File: src/rtl/input_conditioner.sv
// Front end for the display sequencer: tick prescaler plus
// synchronised, debounced, auto-repeating set buttons.
module input_conditioner #(
  parameter int TICK_DIV      = 32768,
  parameter int DB_DIV        = 256,
  parameter int DB_COUNT      = 4,
  parameter int REPEAT_DELAY  = 128,
  parameter int REPEAT_PERIOD = 32
) (
  input  logic Clock,
  input  logic nReset,
  input  logic MinIn,
  input  logic HourIn,
  output logic Tick,
  output logic SyncMinIn,
  output logic SyncHourIn
);

  localparam int TW = ($clog2(TICK_DIV) < 1) ? 1 : $clog2(TICK_DIV);
  localparam int SW = ($clog2(DB_DIV) < 1) ? 1 : $clog2(DB_DIV);
  localparam int AW = $clog2(DB_COUNT + 1);
  localparam int RW = $clog2(REPEAT_DELAY + 1);

  localparam logic [TW-1:0] TICK_LAST = TW'(TICK_DIV - 1);
  localparam logic [SW-1:0] STB_LAST  = SW'(DB_DIV - 1);
  localparam logic [AW-1:0] AGREE_END = AW'(DB_COUNT);
  localparam logic [RW-1:0] REP_END   = RW'(REPEAT_DELAY);
  // Clamp keeps the reload legal when the period exceeds the delay
  localparam logic [RW-1:0] REP_LOAD  =
    (REPEAT_DELAY > REPEAT_PERIOD) ?
    RW'(REPEAT_DELAY - REPEAT_PERIOD) : '0;

  logic [TW-1:0] r_tick_cnt;
  logic          r_tick;
  logic [SW-1:0] r_stb_cnt;
  logic          r_stb;
  logic [1:0]    w_raw;
  logic [1:0]    w_pulse;

  assign w_raw = {HourIn, MinIn};

  always_ff @(posedge Clock or negedge nReset) begin
    if (!nReset) begin
      r_tick_cnt <= '0;
      r_tick     <= 1'b0;
      r_stb_cnt  <= '0;
      r_stb      <= 1'b0;
    end else begin
      r_tick     <= (r_tick_cnt == TICK_LAST);
      r_tick_cnt <= (r_tick_cnt == TICK_LAST) ?
                    '0 : r_tick_cnt + TW'(1);
      r_stb      <= (r_stb_cnt == STB_LAST);
      r_stb_cnt  <= (r_stb_cnt == STB_LAST) ?
                    '0 : r_stb_cnt + SW'(1);
    end
  end

  for (genvar g = 0; g < 2; g++) begin : g_btn
    logic          r_sync1;
    logic          r_sync2;
    logic          r_db;
    logic [AW-1:0] r_agree;
    logic [RW-1:0] r_rep;
    logic          r_pulse;
    logic [AW-1:0] w_agree_inc;
    logic [RW-1:0] w_rep_inc;
    logic          w_toggle;
    logic          w_rep_hit;

    always_comb begin
      w_agree_inc = r_agree + AW'(1);
      w_rep_inc   = r_rep + RW'(1);
      w_toggle    = r_stb && (r_sync2 != r_db) &&
                    (w_agree_inc == AGREE_END);
      // A release toggle wins over a repeat due on the same strobe
      w_rep_hit   = r_stb && r_db && !w_toggle &&
                    (w_rep_inc == REP_END);
    end

    always_ff @(posedge Clock or negedge nReset) begin
      if (!nReset) begin
        r_sync1 <= 1'b0;
        r_sync2 <= 1'b0;
        r_db    <= 1'b0;
        r_agree <= '0;
        r_rep   <= '0;
        r_pulse <= 1'b0;
      end else begin
        r_sync1 <= w_raw[g];
        r_sync2 <= r_sync1;
        r_pulse <= (w_toggle && !r_db) || w_rep_hit;
        if (r_stb) begin
          if (r_sync2 == r_db) begin
            r_agree <= '0;
          end else if (w_toggle) begin
            r_agree <= '0;
            r_db    <= ~r_db;
          end else begin
            r_agree <= w_agree_inc;
          end
          if (w_toggle) begin
            r_rep <= '0;
          end else if (r_db) begin
            r_rep <= w_rep_hit ? REP_LOAD : w_rep_inc;
          end
        end
      end
    end

    assign w_pulse[g] = r_pulse;
  end

  assign Tick       = r_tick;
  assign SyncMinIn  = w_pulse[0];
  assign SyncHourIn = w_pulse[1];

endmodule

File: config.mk
export PLATFORM = asap7
export DESIGN_NAME = input_conditioner
export DESIGN_NICKNAME = d
export VERILOG_FILES = /design/src/rtl/input_conditioner.sv
export SDC_FILE = /design/constraint.sdc
export NUM_CORES = 1
export LEC_CHECK = 0
export BUFFER_PORTS_ARGS = -buffer_cell BUFx2_ASAP7_75t_R
export CAP_MARGIN = 20
export CELL_PAD_IN_SITES_DETAIL_PLACEMENT = 1
export CELL_PAD_IN_SITES_GLOBAL_PLACEMENT = 2
export CORE_MARGIN = 1
export CORE_UTILIZATION = 30
export CORNER = BC
export CTS_CLUSTER_DIAMETER = 8
export DETAILED_ROUTE_END_ITERATION = 7
export PLACE_DENSITY_LB_ADDON = 0.1
export SETUP_SLACK_MARGIN = 20.0
export SLEW_MARGIN = 15
export SYNTH_ARGS = -nofsm -noshare
export SYNTH_HDL_FRONTEND = slang
export SYNTH_SLANG_ARGS = --single-unit
File: constraint.sdc
# times in ps, capacitances in fF
create_clock -name Clock -period 220 [get_ports Clock]
set_input_delay 33 -clock Clock [delete_from_list [all_inputs] [get_ports Clock]]
set_output_delay 33 -clock Clock [all_outputs]
set_load 1 [all_outputs]
==> metrics.txt, run 1 <==
Cells after Synth=slightly below 200; clock root buffer=BUFx4; Crit. End Element=register; Mapped Area=between 30 and 40 µm²; htree depth=2; R2R Path Start=r_tick_cnt[4]$_DFF_PN0_; pin count of the biggest net entering global routing=32; Non-Filler Instances=about 350; worst skew pair latency=between 40 and 50 ps; fill count=644; area of the core=112.6 µm²; Clk pin slew, worst setup/hold paths=between 20 and 25 ps; number of routed nets with antenna violations=0; Worst Reg-to-Reg Cells=4; Worst EP arrival=~230 ps; internal power=294.3 µW; Worst Setup Start Kind=register; Psw=between 100 and 150 µW; Vert. Die Dim=about 13 µm; synth top area cells=DFFASRHQNx1, XOR2x2, OAI21x1; most frequent cells after synthesis=DFFASRHQNx1, INVx1, XOR2x2; clock tree buffer depth=2; Synth area leader=DFFASRHQNx1; fin util=between 30% and 40%; # DRC=0; routed via count=1921; crit path launch=r_tick_cnt[4]$_DFF_PN0_; grt ovf=0; hold violation count in the final report=0; Seq pwr share=slightly above 50%; per-cell routed wire length=around 1.4 µm; Synth Register Bits=55; Pre-Repair DR Iteration Count=3; Max Fclk=5096 MHz; crit path max fanout=7; Routed WL=497 µm; Diodes inserted=0; IO buf count=6; Setup TNS=0 ps; post-DP HPWL=approximately 340 µm; Max-Cap Viols=0; Slowest cell on crit path=DFFASRHQNx1; share of layout cells above drive strength 1=approximately 28%; WP data required=roughly 250 ps; row count=39; DRT iter0 DRCs=33; sequential share of the synthesized area=60.44%; Crit path largest cell delay=46 ps; RR Endpoint=r_tick_cnt[14]$_DFF_PN0_; final max-slew violation count=0; Least-Margin Pin Slew=about 86 ps; Yosys Warn Count=1; gpl congestion=0.5161; RSZ-0062 raised after global routing=false; Layout Nets=278; pwr/cell area=approximately 10000 nW/µm²; combinational power share=between 5 and 6%; first-pass GRT wire length=approximately 900 µm; IO Pins=7; CTS tree=done; status=completed; DIE AREA=between 150 and 200 µm²; worst reg2reg setup slack=around 24 ps; worst setup path end=r_tick_cnt[14]$_DFF_PN0_; peak supply drop=between 3 and 4 mV; ys flop type=DFFASRHQNx1; asr flop ratio synth=100.0%; syn avg cell area=around 0.18 µm²; Die Span X=between 10 and 15 µm; FF+latch area=approximately 21 µm²; Setup-failing EPs final=0; count of different cell masters after synthesis=25; crit path time final=196.2 ps; CP Class=reg2reg; hold crit path type=in2async; Yosys top cell area share=60.44%; Initial Util=30.64%; Clk pwr share=43.1%; placed cell count=~340; vias per inst=5.442; Tot GR Track Use=under 10%; Leakage Power=between 15 and 20 nW; CTS buffer count=5; crit path cell chain=OR5x1 -> OR4x2 -> OR4x1 -> XOR2x2; clk_skew=about 3.1 ps; Area Overhead vs Synth=20.67%; Relative slew margins=about three quarters; Sink Count=between 50 and 60; crit share post-route=roughly 89%; vias in the first global route=1921; switching share of power=between 30% and 40%; most common cell in the netlist=DFFASRHQNx1; multi-input logic area=around 13 µm²
==> cells in the final DEF, fill, tap and decap left out, types with 4 or more instances in the layout <==
| cell | synthesis | final |
|---|---|---|
| AND2x2 | 7 | 7 |
| AND3x1 | 13 | 13 |
| AO21x1 | 4 | 4 |
| BUFx2 | 3 | 12 |
| BUFx3 | 1 | 11 |
| BUFx4 | 0 | 5 |
| DFFASRHQNx1 | 55 | 55 |
| INVx1 | 18 | 18 |
| NAND2x1 | 11 | 11 |
| NOR2x1 | 4 | 4 |
| OA211x2 | 4 | 4 |
| OA21x2 | 5 | 5 |
| OAI21x1 | 11 | 11 |
| OR2x2 | 7 | 7 |
| OR3x1 | 13 | 13 |
| OR4x1 | 6 | 5 |
| OR5x1 | 4 | 4 |
| TIEHIx1 | 1 | 55 |
| XOR2x2 | 17 | 17 |
==> metrics by stage <==
| step | total power [mW] | setup slack [ps] | hold slack (ps) | area (µm²) |
|---|---|---|---|---|
| floorplan | 0.2432 | 13.20 | 16.10 | 36.86 |
| detailed placement | 0.2535 | 18.52 | 32.06 | 40.20 |
| global route | 0.4554 | 20.54 | 6.572 | 41.63 |
| CTS | 0.4426 | 21.45 | 7.358 | 41.31 |
| global placement | 0.2535 | 21.25 | 32.09 | 40.20 |
| finish | 0.4349 | 23.77 | 7.800 | 41.63 |
==> worst min path at each step <==
stage	startpoint	endpoint	slack, ps	cells past startpoint
after global placement	g_btn[1].r_sync1$_DFF_PN0_	g_btn[1].r_sync2$_DFF_PN0_	32	1
after global routing	MinIn	g_btn[0].r_sync1$_DFF_PN0_	7	3
final	nReset	r_tick_cnt[14]$_DFF_PN0_	8	2
after floorplan	nReset	SyncHourIn$_DFF_PN0_	16	0
after detailed placement	g_btn[0].r_sync1$_DFF_PN0_	g_btn[0].r_sync2$_DFF_PN0_	32	1
after CTS	HourIn	g_btn[1].r_sync1$_DFF_PN0_	7	3
==> timing repair <==
item	4_1_cts	5_1_grt
hold buffers	5	0
setup endpoints to repair	1	6
setup buffers	0	3
gates resized for setup	1	0
endpoints found under the hold margin	10	0
cloned	0	0
==> layer usage <==
| layer | part of all wire, % | wire length (µm) | up-vias | track usage [%] |
|---|---|---|---|---|
| M1 | - | - | 753 | - |
| M5 | 2.6 | 13 | 0 | 1.437 |
| M7 | 0 | 0 | - | 0 |
| M4 | 3.2 | 16 | 8 | 1.587 |
| M3 | 47 | 232 | 24 | 7.530 |
| M6 | 0 | 0 | 0 | 0 |
| M2 | 47 | 234 | 1136 | 10.03 |
==> power by group through the flow <==
stage / logic, mW / clock network (mW) / registers [mW]
after floorplan: 0.0115 / 0 / 0.232
after CTS: 0.0235 / 0.195 / 0.224
after global routing: 0.0258 / 0.205 / 0.224
after global placement: 0.0216 / 0 / 0.232
after detailed placement: 0.0216 / 0 / 0.232
final: 0.0233 / 0.187 / 0.224
==> flip-flops by register name, summed over array words and instances (netlist names) <==
register and cells:
r_tick_cnt 15, r_stb 1, g_btn.r_sync1 2, g_btn.r_db 2, g_btn.r_agree 6, Tick 1
SyncHourIn 1, r_stb_cnt 8, g_btn.r_sync2 2, SyncMinIn 1, g_btn.r_rep 16
==> final cells by class <==
cell class	instances	area share, %
Multi-Input combinational cell	115	30.09
Inverter	18	1.891
Tie cell	55	5.779
Clock inverter	2	0.3503
Clock buffer	6	1.401
Sequential cell	55	50.09
Timing Repair Buffer	24	4.939
Tap cell	78	5.464
==> worst max-delay path: cells and delay by family, from the launching register on <==
family	cells	cell delay, ps
DFF	1	46
and+or+nand+nor	3	112
xor gates and xnor gates	1	26
==> cell families (layout without fill, tap and decap cells) <==
family                 after synthesis  in the layout  share of synthesized area, %
AND/OR/NAND/NOR                     68             68                         18.30
flip-flops                          55             55                         60.44
AO/OA/AOI/OAI                       28             28                         9.129
buffers and inverters               22             50                         3.170
XOR/XNOR                            19             19                         8.833
other                                1             55                        0.1268
No activity file was read; power rests on OpenSTA's default activity.
==> inputs of run 2 (changes only) <==
--- a/config.mk
+++ b/config.mk
@@ -9,6 +9,7 @@
 export CAP_MARGIN = 20
 export CELL_PAD_IN_SITES_DETAIL_PLACEMENT = 1
 export CELL_PAD_IN_SITES_GLOBAL_PLACEMENT = 2
+export CORE_ASPECT_RATIO = 0.9
 export CORE_MARGIN = 1
 export CORE_UTILIZATION = 30
 export CORNER = BC
==> run 2 against run 1 <==
Global-route usage about the same. Sequential share of layout area up 0.21 points. Via count up 0.99%. Critical path depth unchanged. Sequential power about the same. Die area about the same. Power down 0.16%. Utilization about the same. Non-clock buffer count unchanged. Fmax up 0.59%. Final area down 0.42%. Critical endpoint unchanged. Largest cell class unchanged. Largest power group unchanged. Highest routed layer unchanged.
==> metrics.txt, run 2 (same netlist as run 1, synthesis figures left out) <==
Slowest cell on crit path=DFFASRHQNx1; RSZ-0062 raised after global routing=false; WP data required=251 ps (-3 ps); IO buf count=6 (unchanged); Pre-Repair DR Iteration Count=2 (-1); multi-input logic area=12.52 µm² (unchanged); Worst Reg-to-Reg Cells=4 (unchanged); RR Endpoint=r_tick_cnt[14]$_DFF_PN0_; Relative slew margins=80.34% (+7.3 points); CP top delay family=simple AND/OR/NAND/NOR gates; Tot GR Track Use=4.122% (-0.035 points); fill count=655 (+1.7%); Psw=139.9 µW (-0.49%); vias in the first global route=1895 (-1.4%); Crit. End Element=register; worst path bufs/invs=0 (unchanged); Vert. Die Dim=12.17 µm (-4.3%); Min Hold Slack=4.851 ps (-2.948 ps); status=completed; peak supply drop=3.233 mV (-15%); Clk pwr share=43.0% (about the same); clock root buffer=BUFx4; DIE AREA=161.9 µm² (about the same); internal power=294.2 µW (about the same); Seq pwr share=51.7% (about the same); crit share post-route=88.67% (-0.52 points); most frequent cells in the layout=DFFASRHQNx1, TIEHIx1, INVx1; Leakage Power=18.36 nW (-0.85%); Worst Setup Start Kind=register; DRT iter0 DRCs=40 (+21%); fin util=36.94% (about the same); # DRC=0 (unchanged); row count=37 (-5.1%); number of routed nets with antenna violations=0 (unchanged); post-DP HPWL=334.7 µm (-2.0%); Least-Margin Pin Slew=62.91 ps (-23.32 ps); Initial Util=30.74% (+0.10 points); crit path time final=195.1 ps (-1.145 ps); grt ovf=0 (unchanged); CTS tree=done; vias per inst=5.559 (+2.1%); placed cell count=332 (-1.5%); top flop regs=g_btn.r_rep x16, r_tick_cnt x15, r_stb_cnt x8; Max Fclk=5126 MHz (+0.59%); clock tree buffer depth=2 (unchanged); Routed WL=492 µm (-1.0%); FF+latch area=20.85 µm² (unchanged); combinational power share=5.3% (about the same); R2R Path Start=r_tick_cnt[3]$_DFF_PN0_; crit path max fanout=7 (unchanged); Setup-failing EPs final=0 (unchanged); Worst EP arrival=227 ps (-4 ps); worst reg2reg setup slack=25 ps (about the same); gpl congestion=0.5102 (-1.1%); final max-slew violation count=0 (unchanged); Area Overhead vs Synth=20.16%; pin count of the biggest net entering global routing=38 (+19%); share of layout cells above drive strength 1=27.64% (unchanged); per-cell routed wire length=1.410 µm (+0.13%); Layout Nets=278 (unchanged); Clk pin slew, worst setup/hold paths=24 ps (about the same); Die Span X=13.30 µm (+4.6%); Non-Filler Instances=349 (-1.1%); area of the core=112.2 µm² (-0.34%); first-pass GRT wire length=863 µm (-1.3%); max reg flops=16 (unchanged); clk_skew=3.792 ps (+0.7263 ps); Max-Cap Viols=0 (unchanged); Reg with most FFs=g_btn.r_rep; Diodes inserted=0 (unchanged); CTS buffer count=5 (unchanged); switching share of power=32.23% (-0.11 points); Crit path largest cell delay=48 ps (+2 ps); CP Class=reg2reg; worst skew pair latency=45 ps (about the same); routed via count=1940 (+0.99%); IO Pins=7 (unchanged); crit path cell chain=OR5x1 -> OR4x2 -> OR4x1 -> XOR2x2; Sink Count=55 (unchanged); Setup TNS=0 ps (unchanged); hold violation count in the final report=0 (unchanged); hold crit path type=in2async; pwr/cell area=10480 nW/µm² (+0.26%); htree depth=2 (unchanged)
run 2: changes by cell type in the layout (fill, tap and decap cells not counted):
| cell | change |
|---|---|
| BUFx3 | +1 |
| BUFx6f | -1 |
run 2: worst max path at each step:
stage                            start                  endpoint  slack (ps)  cells past startpoint
6_report       r_tick_cnt[3]$_DFF_PN0_  r_tick_cnt[14]$_DFF_PN0_          25                      4
5_1_grt        r_tick_cnt[2]$_DFF_PN0_  r_tick_cnt[14]$_DFF_PN0_          20                      4
4_1_cts        r_tick_cnt[3]$_DFF_PN0_  r_tick_cnt[14]$_DFF_PN0_          21                      4
3_5_place_dp   r_tick_cnt[3]$_DFF_PN0_  r_tick_cnt[14]$_DFF_PN0_           9                      4
3_3_place_gp   r_tick_cnt[3]$_DFF_PN0_  r_tick_cnt[14]$_DFF_PN0_          10                      4
2_1_floorplan  r_tick_cnt[1]$_DFF_PN0_  r_tick_cnt[14]$_DFF_PN0_          13                      5
run 2: layer usage:
layer  global-route usage [%]  wire [µm]  vias up
M7                          0          0        -
M4                      1.389         17       11
M5                      1.428         12        0
M2                      9.879        226     1146
M1                          -          -      753
M3                      7.702        235       30
M6                          0          0        0
run 2: layout make-up:
class | count | area share, %
Multi-Input combinational cell | 115 | 30.21
Tap cell | 74 | 5.206
Sequential cell | 55 | 50.30
Clock buffer | 6 | 1.407
Clock inverter | 2 | 0.3517
Timing Repair Buffer | 24 | 4.819
Tie cell | 55 | 5.804
Inverter | 18 | 1.899
run 2: repair_timing:
item                                   in CTS  in global routing
setup buffers                               1                  3
hold buffers                                5                  0
gates resized for setup                     1                  0
endpoints found under the hold margin      20                  0
setup endpoints to repair                   4                  2
pin swaps                                   1                  1
run 2: metrics by stage:
stage               instance area, µm²  total power [mW]  setup slack (ps)
floorplan                        36.86            0.2432             13.20
global placement                 39.99            0.2532             10.39
detailed placement               39.99            0.2533             9.143
CTS                              41.19            0.4428             21.08
global route                     41.45            0.4549             20.43
finish                           41.45            0.4342             24.92
run 2: power groups by stage:
| stage | Clock, mW | Sequential, mW | Combinational (mW) |
|---|---|---|---|
| after CTS | 0.195 | 0.224 | 0.0234 |
| after global routing | 0.205 | 0.224 | 0.0254 |
| after global placement | 0 | 0.232 | 0.0214 |
| after floorplan | 0 | 0.232 | 0.0115 |
| after detailed placement | 0 | 0.232 | 0.0215 |
| final | 0.187 | 0.224 | 0.0232 |
==> inputs of run 3 (changes only) <==
--- a/config.mk
+++ b/config.mk
@@ -5,6 +5,7 @@
 export SDC_FILE = /design/constraint.sdc
 export NUM_CORES = 1
 export LEC_CHECK = 0
+export ABC_AREA = 1
 export BUFFER_PORTS_ARGS = -buffer_cell BUFx2_ASAP7_75t_R
 export CAP_MARGIN = 20
 export CELL_PAD_IN_SITES_DETAIL_PLACEMENT = 1
==> run 3 against run 2 <==
Area after synthesis up 17%. Hold slack barely moved. Clock power increased by 12%. Critical path type unchanged. Critical endpoint is now g_btn[1].r_rep[6]$_DFFE_PN0P_.
==> metrics.txt, run 3 <==
clock root buffer=BUFx4; number of routed nets with antenna violations=0 (unchanged); Relative slew margins=71.20% (-9.1 points); CTS buffer count=5 (unchanged); most frequent cells in the layout=DFFASRHQNx1, TIEHIx1, INVx1; Psw=160.4 µW (+15%); hold crit path type=in2async; Die Span X=14.21 µm (+6.8%); Yosys top cell area share=51.76% (-8.7 points); Seq pwr share=49.1% (-2.6 points); Worst EP arrival=219 ps (-7 ps); Layout Nets=322 (+16%); Yosys Warn Count=1 (unchanged); Synth area leader=DFFASRHQNx1; pwr/cell area=9672 nW/µm² (-7.7%); clk_skew=3.380 ps (-0.4120 ps); first-pass GRT wire length=943 µm (+9.3%); Least-Margin Pin Slew=92.15 ps (+29.24 ps); final max-slew violation count=0 (unchanged); share of layout cells above drive strength 1=29.47% (+1.8 points); IO Pins=7 (unchanged); Clk pin slew, worst setup/hold paths=24 ps (about the same); vias in the first global route=2071 (+9.3%); htree depth=2 (unchanged); M4 wire length=23 µm (+35%); DIE AREA=184.7 µm² (+14%); post-DP HPWL=394.6 µm (+18%); Crit. End Element=register; switching share of power=35.13% (+2.9 points); Sink Count=55 (unchanged); most frequent cells after synthesis=DFFASRHQNx1, INVx1, XOR2x2; synth top area cells=DFFASRHQNx1, XOR2x2, NOR2x1; Routed WL=543 µm (+10%); clock tree buffer depth=2 (unchanged); M2 WL=269 µm (+19%); # DRC=0 (unchanged); ys flop type=DFFASRHQNx1; worst skew pair latency=47 ps (+2 ps); CTS tree=done; per-cell routed wire length=1.361 µm (-3.5%); routed via count=2062 (+6.3%); final worst setup slack=36.62 ps (+11.71 ps); WP data required=256 ps (+4 ps); IO buf count=6 (unchanged); hold violation count in the final report=0 (unchanged); Clk pwr share=45.9% (+2.9 points); Pre-Repair DR Iteration Count=2 (unchanged); internal power=296.2 µW (+0.67%); most common cell in the netlist=DFFASRHQNx1; pin count of the biggest net entering global routing=33 (-13%); Worst Setup Start Kind=register; Setup TNS=0 ps (unchanged); crit share post-route=83.35% (-5.3 points); crit path max fanout=5 (-2); gpl congestion=0.5025 (-1.5%); fin util=35.98% (-0.96 points); Slowest cell on crit path=DFFASRHQNx1; cts repair resizes=0 (-1); Area Overhead vs Synth=17.19%; crit path cell chain=BUFx3 -> NOR2x2 -> INVx2 -> NOR2x1 -> NAND2x2 -> NOR2x1 -> AOI21x1 -> OAI21x1; Vert. Die Dim=12.99 µm (+6.7%); Reg with most FFs=g_btn.r_rep; Max Fclk=5453 MHz (+6.4%); area of the core=131.2 µm² (+17%); Diodes inserted=0 (unchanged); crit path launch=r_stb$_DFF_PN0_; Initial Util=30.70% (-0.043 points); Cells after Synth=244 (+26%); Synth Register Bits=55 (unchanged); worst reg2reg setup slack=37 ps (+12 ps); Mapped Area=40.29 µm² (+17%); sequential share of the synthesized area=51.76% (-8.7 points); Setup-failing EPs final=0 (unchanged); combinational power share=5.0% (-0.3 points); pre-CTS WS=29.80 ps (+20.66 ps); row count=40 (+8.1%); RSZ-0062 raised after global routing=false; Worst Reg-to-Reg Cells=8 (+4); DRT iter0 DRCs=48 (+20%); top flop regs=g_btn.r_rep x16, r_tick_cnt x15, r_stb_cnt x8; CP Class=reg2reg; Most Frequent Cell on Critical Path=NOR2x1; syn avg cell area=0.1651 µm² (-7.6%); RR Endpoint=g_btn[1].r_rep[6]$_DFFE_PN0P_; peak supply drop=3.799 mV (+17%); Crit path largest cell delay=61 ps (+13 ps); max reg flops=16 (unchanged); Routed M3 length=240 µm (+2.1%); asr flop ratio synth=100.0% (unchanged); vias per inst=5.168 (-7.0%); grt ovf=0 (unchanged); Pwr Total=456.6 µW (+5.2%); Leakage Power=21.41 nW (+17%); crit path time final=183.4 ps (-11.71 ps); worst setup path end=g_btn[1].r_rep[6]$_DFFE_PN0P_; Max-Cap Viols=0 (unchanged); status=completed; R2R Path Start=r_stb$_DFF_PN0_; count of different cell masters after synthesis=30 (+20%); Tot GR Track Use=4.122% (about the same)
[run 3: worst min path at each step]
stage,cells after the start,from,slack (ps),end
after floorplan,0,nReset,16,SyncHourIn$_DFF_PN0_
after global placement,1,g_btn[1].r_sync1$_DFF_PN0_,31,g_btn[1].r_sync2$_DFF_PN0_
after detailed placement,1,g_btn[1].r_sync1$_DFF_PN0_,31,g_btn[1].r_sync2$_DFF_PN0_
after CTS,3,MinIn,5,g_btn[0].r_sync1$_DFF_PN0_
after global routing,3,MinIn,3,g_btn[0].r_sync1$_DFF_PN0_
final,2,nReset,5,Tick$_DFF_PN0_
[run 3: kinds of logic (layout without fill, tap and decap cells)]
family                 count (synthesis)  count (layout)  synth area share (%)
flip-flops                            55              55                 51.76
AND/OR/NAND/NOR                       85              85                 22.66
XOR/XNOR                              28              28                 11.15
AO/OA/AOI/OAI                         32              32                 9.157
buffers and inverters                 43              64                 5.176
other                                  1              55                0.1086
[run 3: area by class of cell]
cell class | count | area (µm²)
fillers | 737 | 84.01
flip-flops and latches | 55 | 20.85
multi-input cells | 145 | 17.31
tie cells | 55 | 2.406
well taps | 80 | 2.333
inverters | 42 | 1.939
repair buffers | 14 | 1.123
clock inverters | 3 | 0.7436
clock buffers | 5 | 0.5103
[run 3: what timing repair did]
item	4_1_cts	5_1_grt
endpoints found under the setup margin	0	4
setup buffers	0	2
hold buffers	5	0
endpoints found under the hold margin	17	0
[run 3: metrics by stage]
| step | hold WS, ps | cells | cell area [µm²] |
|---|---|---|---|
| finish | 4.867 | 399 | 47.21 |
| global route | 2.566 | 399 | 47.21 |
| CTS | 4.629 | 397 | 47.04 |
| detailed placement | 31.29 | 384 | 45.42 |
| global placement | 31.25 | 384 | 45.42 |
| floorplan | 16.10 | 298 | 42.65 |
[run 3: layer usage]
layer  track usage (%)  up-vias  share of wire (%)
M7                   0        -                  0
M6                   0        0                  0
M5               1.168        0                1.8
M4               2.150       11                4.2
M3               7.297       26                 44
M2               9.849     1190                 50
M1                   -      835                  -
[run 3: power by group through the flow]
stage	Combinational, mW	Clock, mW	Sequential, mW
4_1_cts	0.0233	0.216	0.224
3_5_place_dp	0.0214	0	0.232
6_report	0.0230	0.210	0.224
3_3_place_gp	0.0213	0	0.232
5_1_grt	0.0252	0.230	0.224
2_1_floorplan	0.0113	0	0.232
[run 3: worst max-delay path, delay by kind of cell (launching register included)]
| kind | cells | cell delay, ps |
|---|---|---|
| flops | 1 | 61 |
| compound gates | 2 | 19 |
| simple gates | 4 | 55 |
| buf+inv | 2 | 36 |
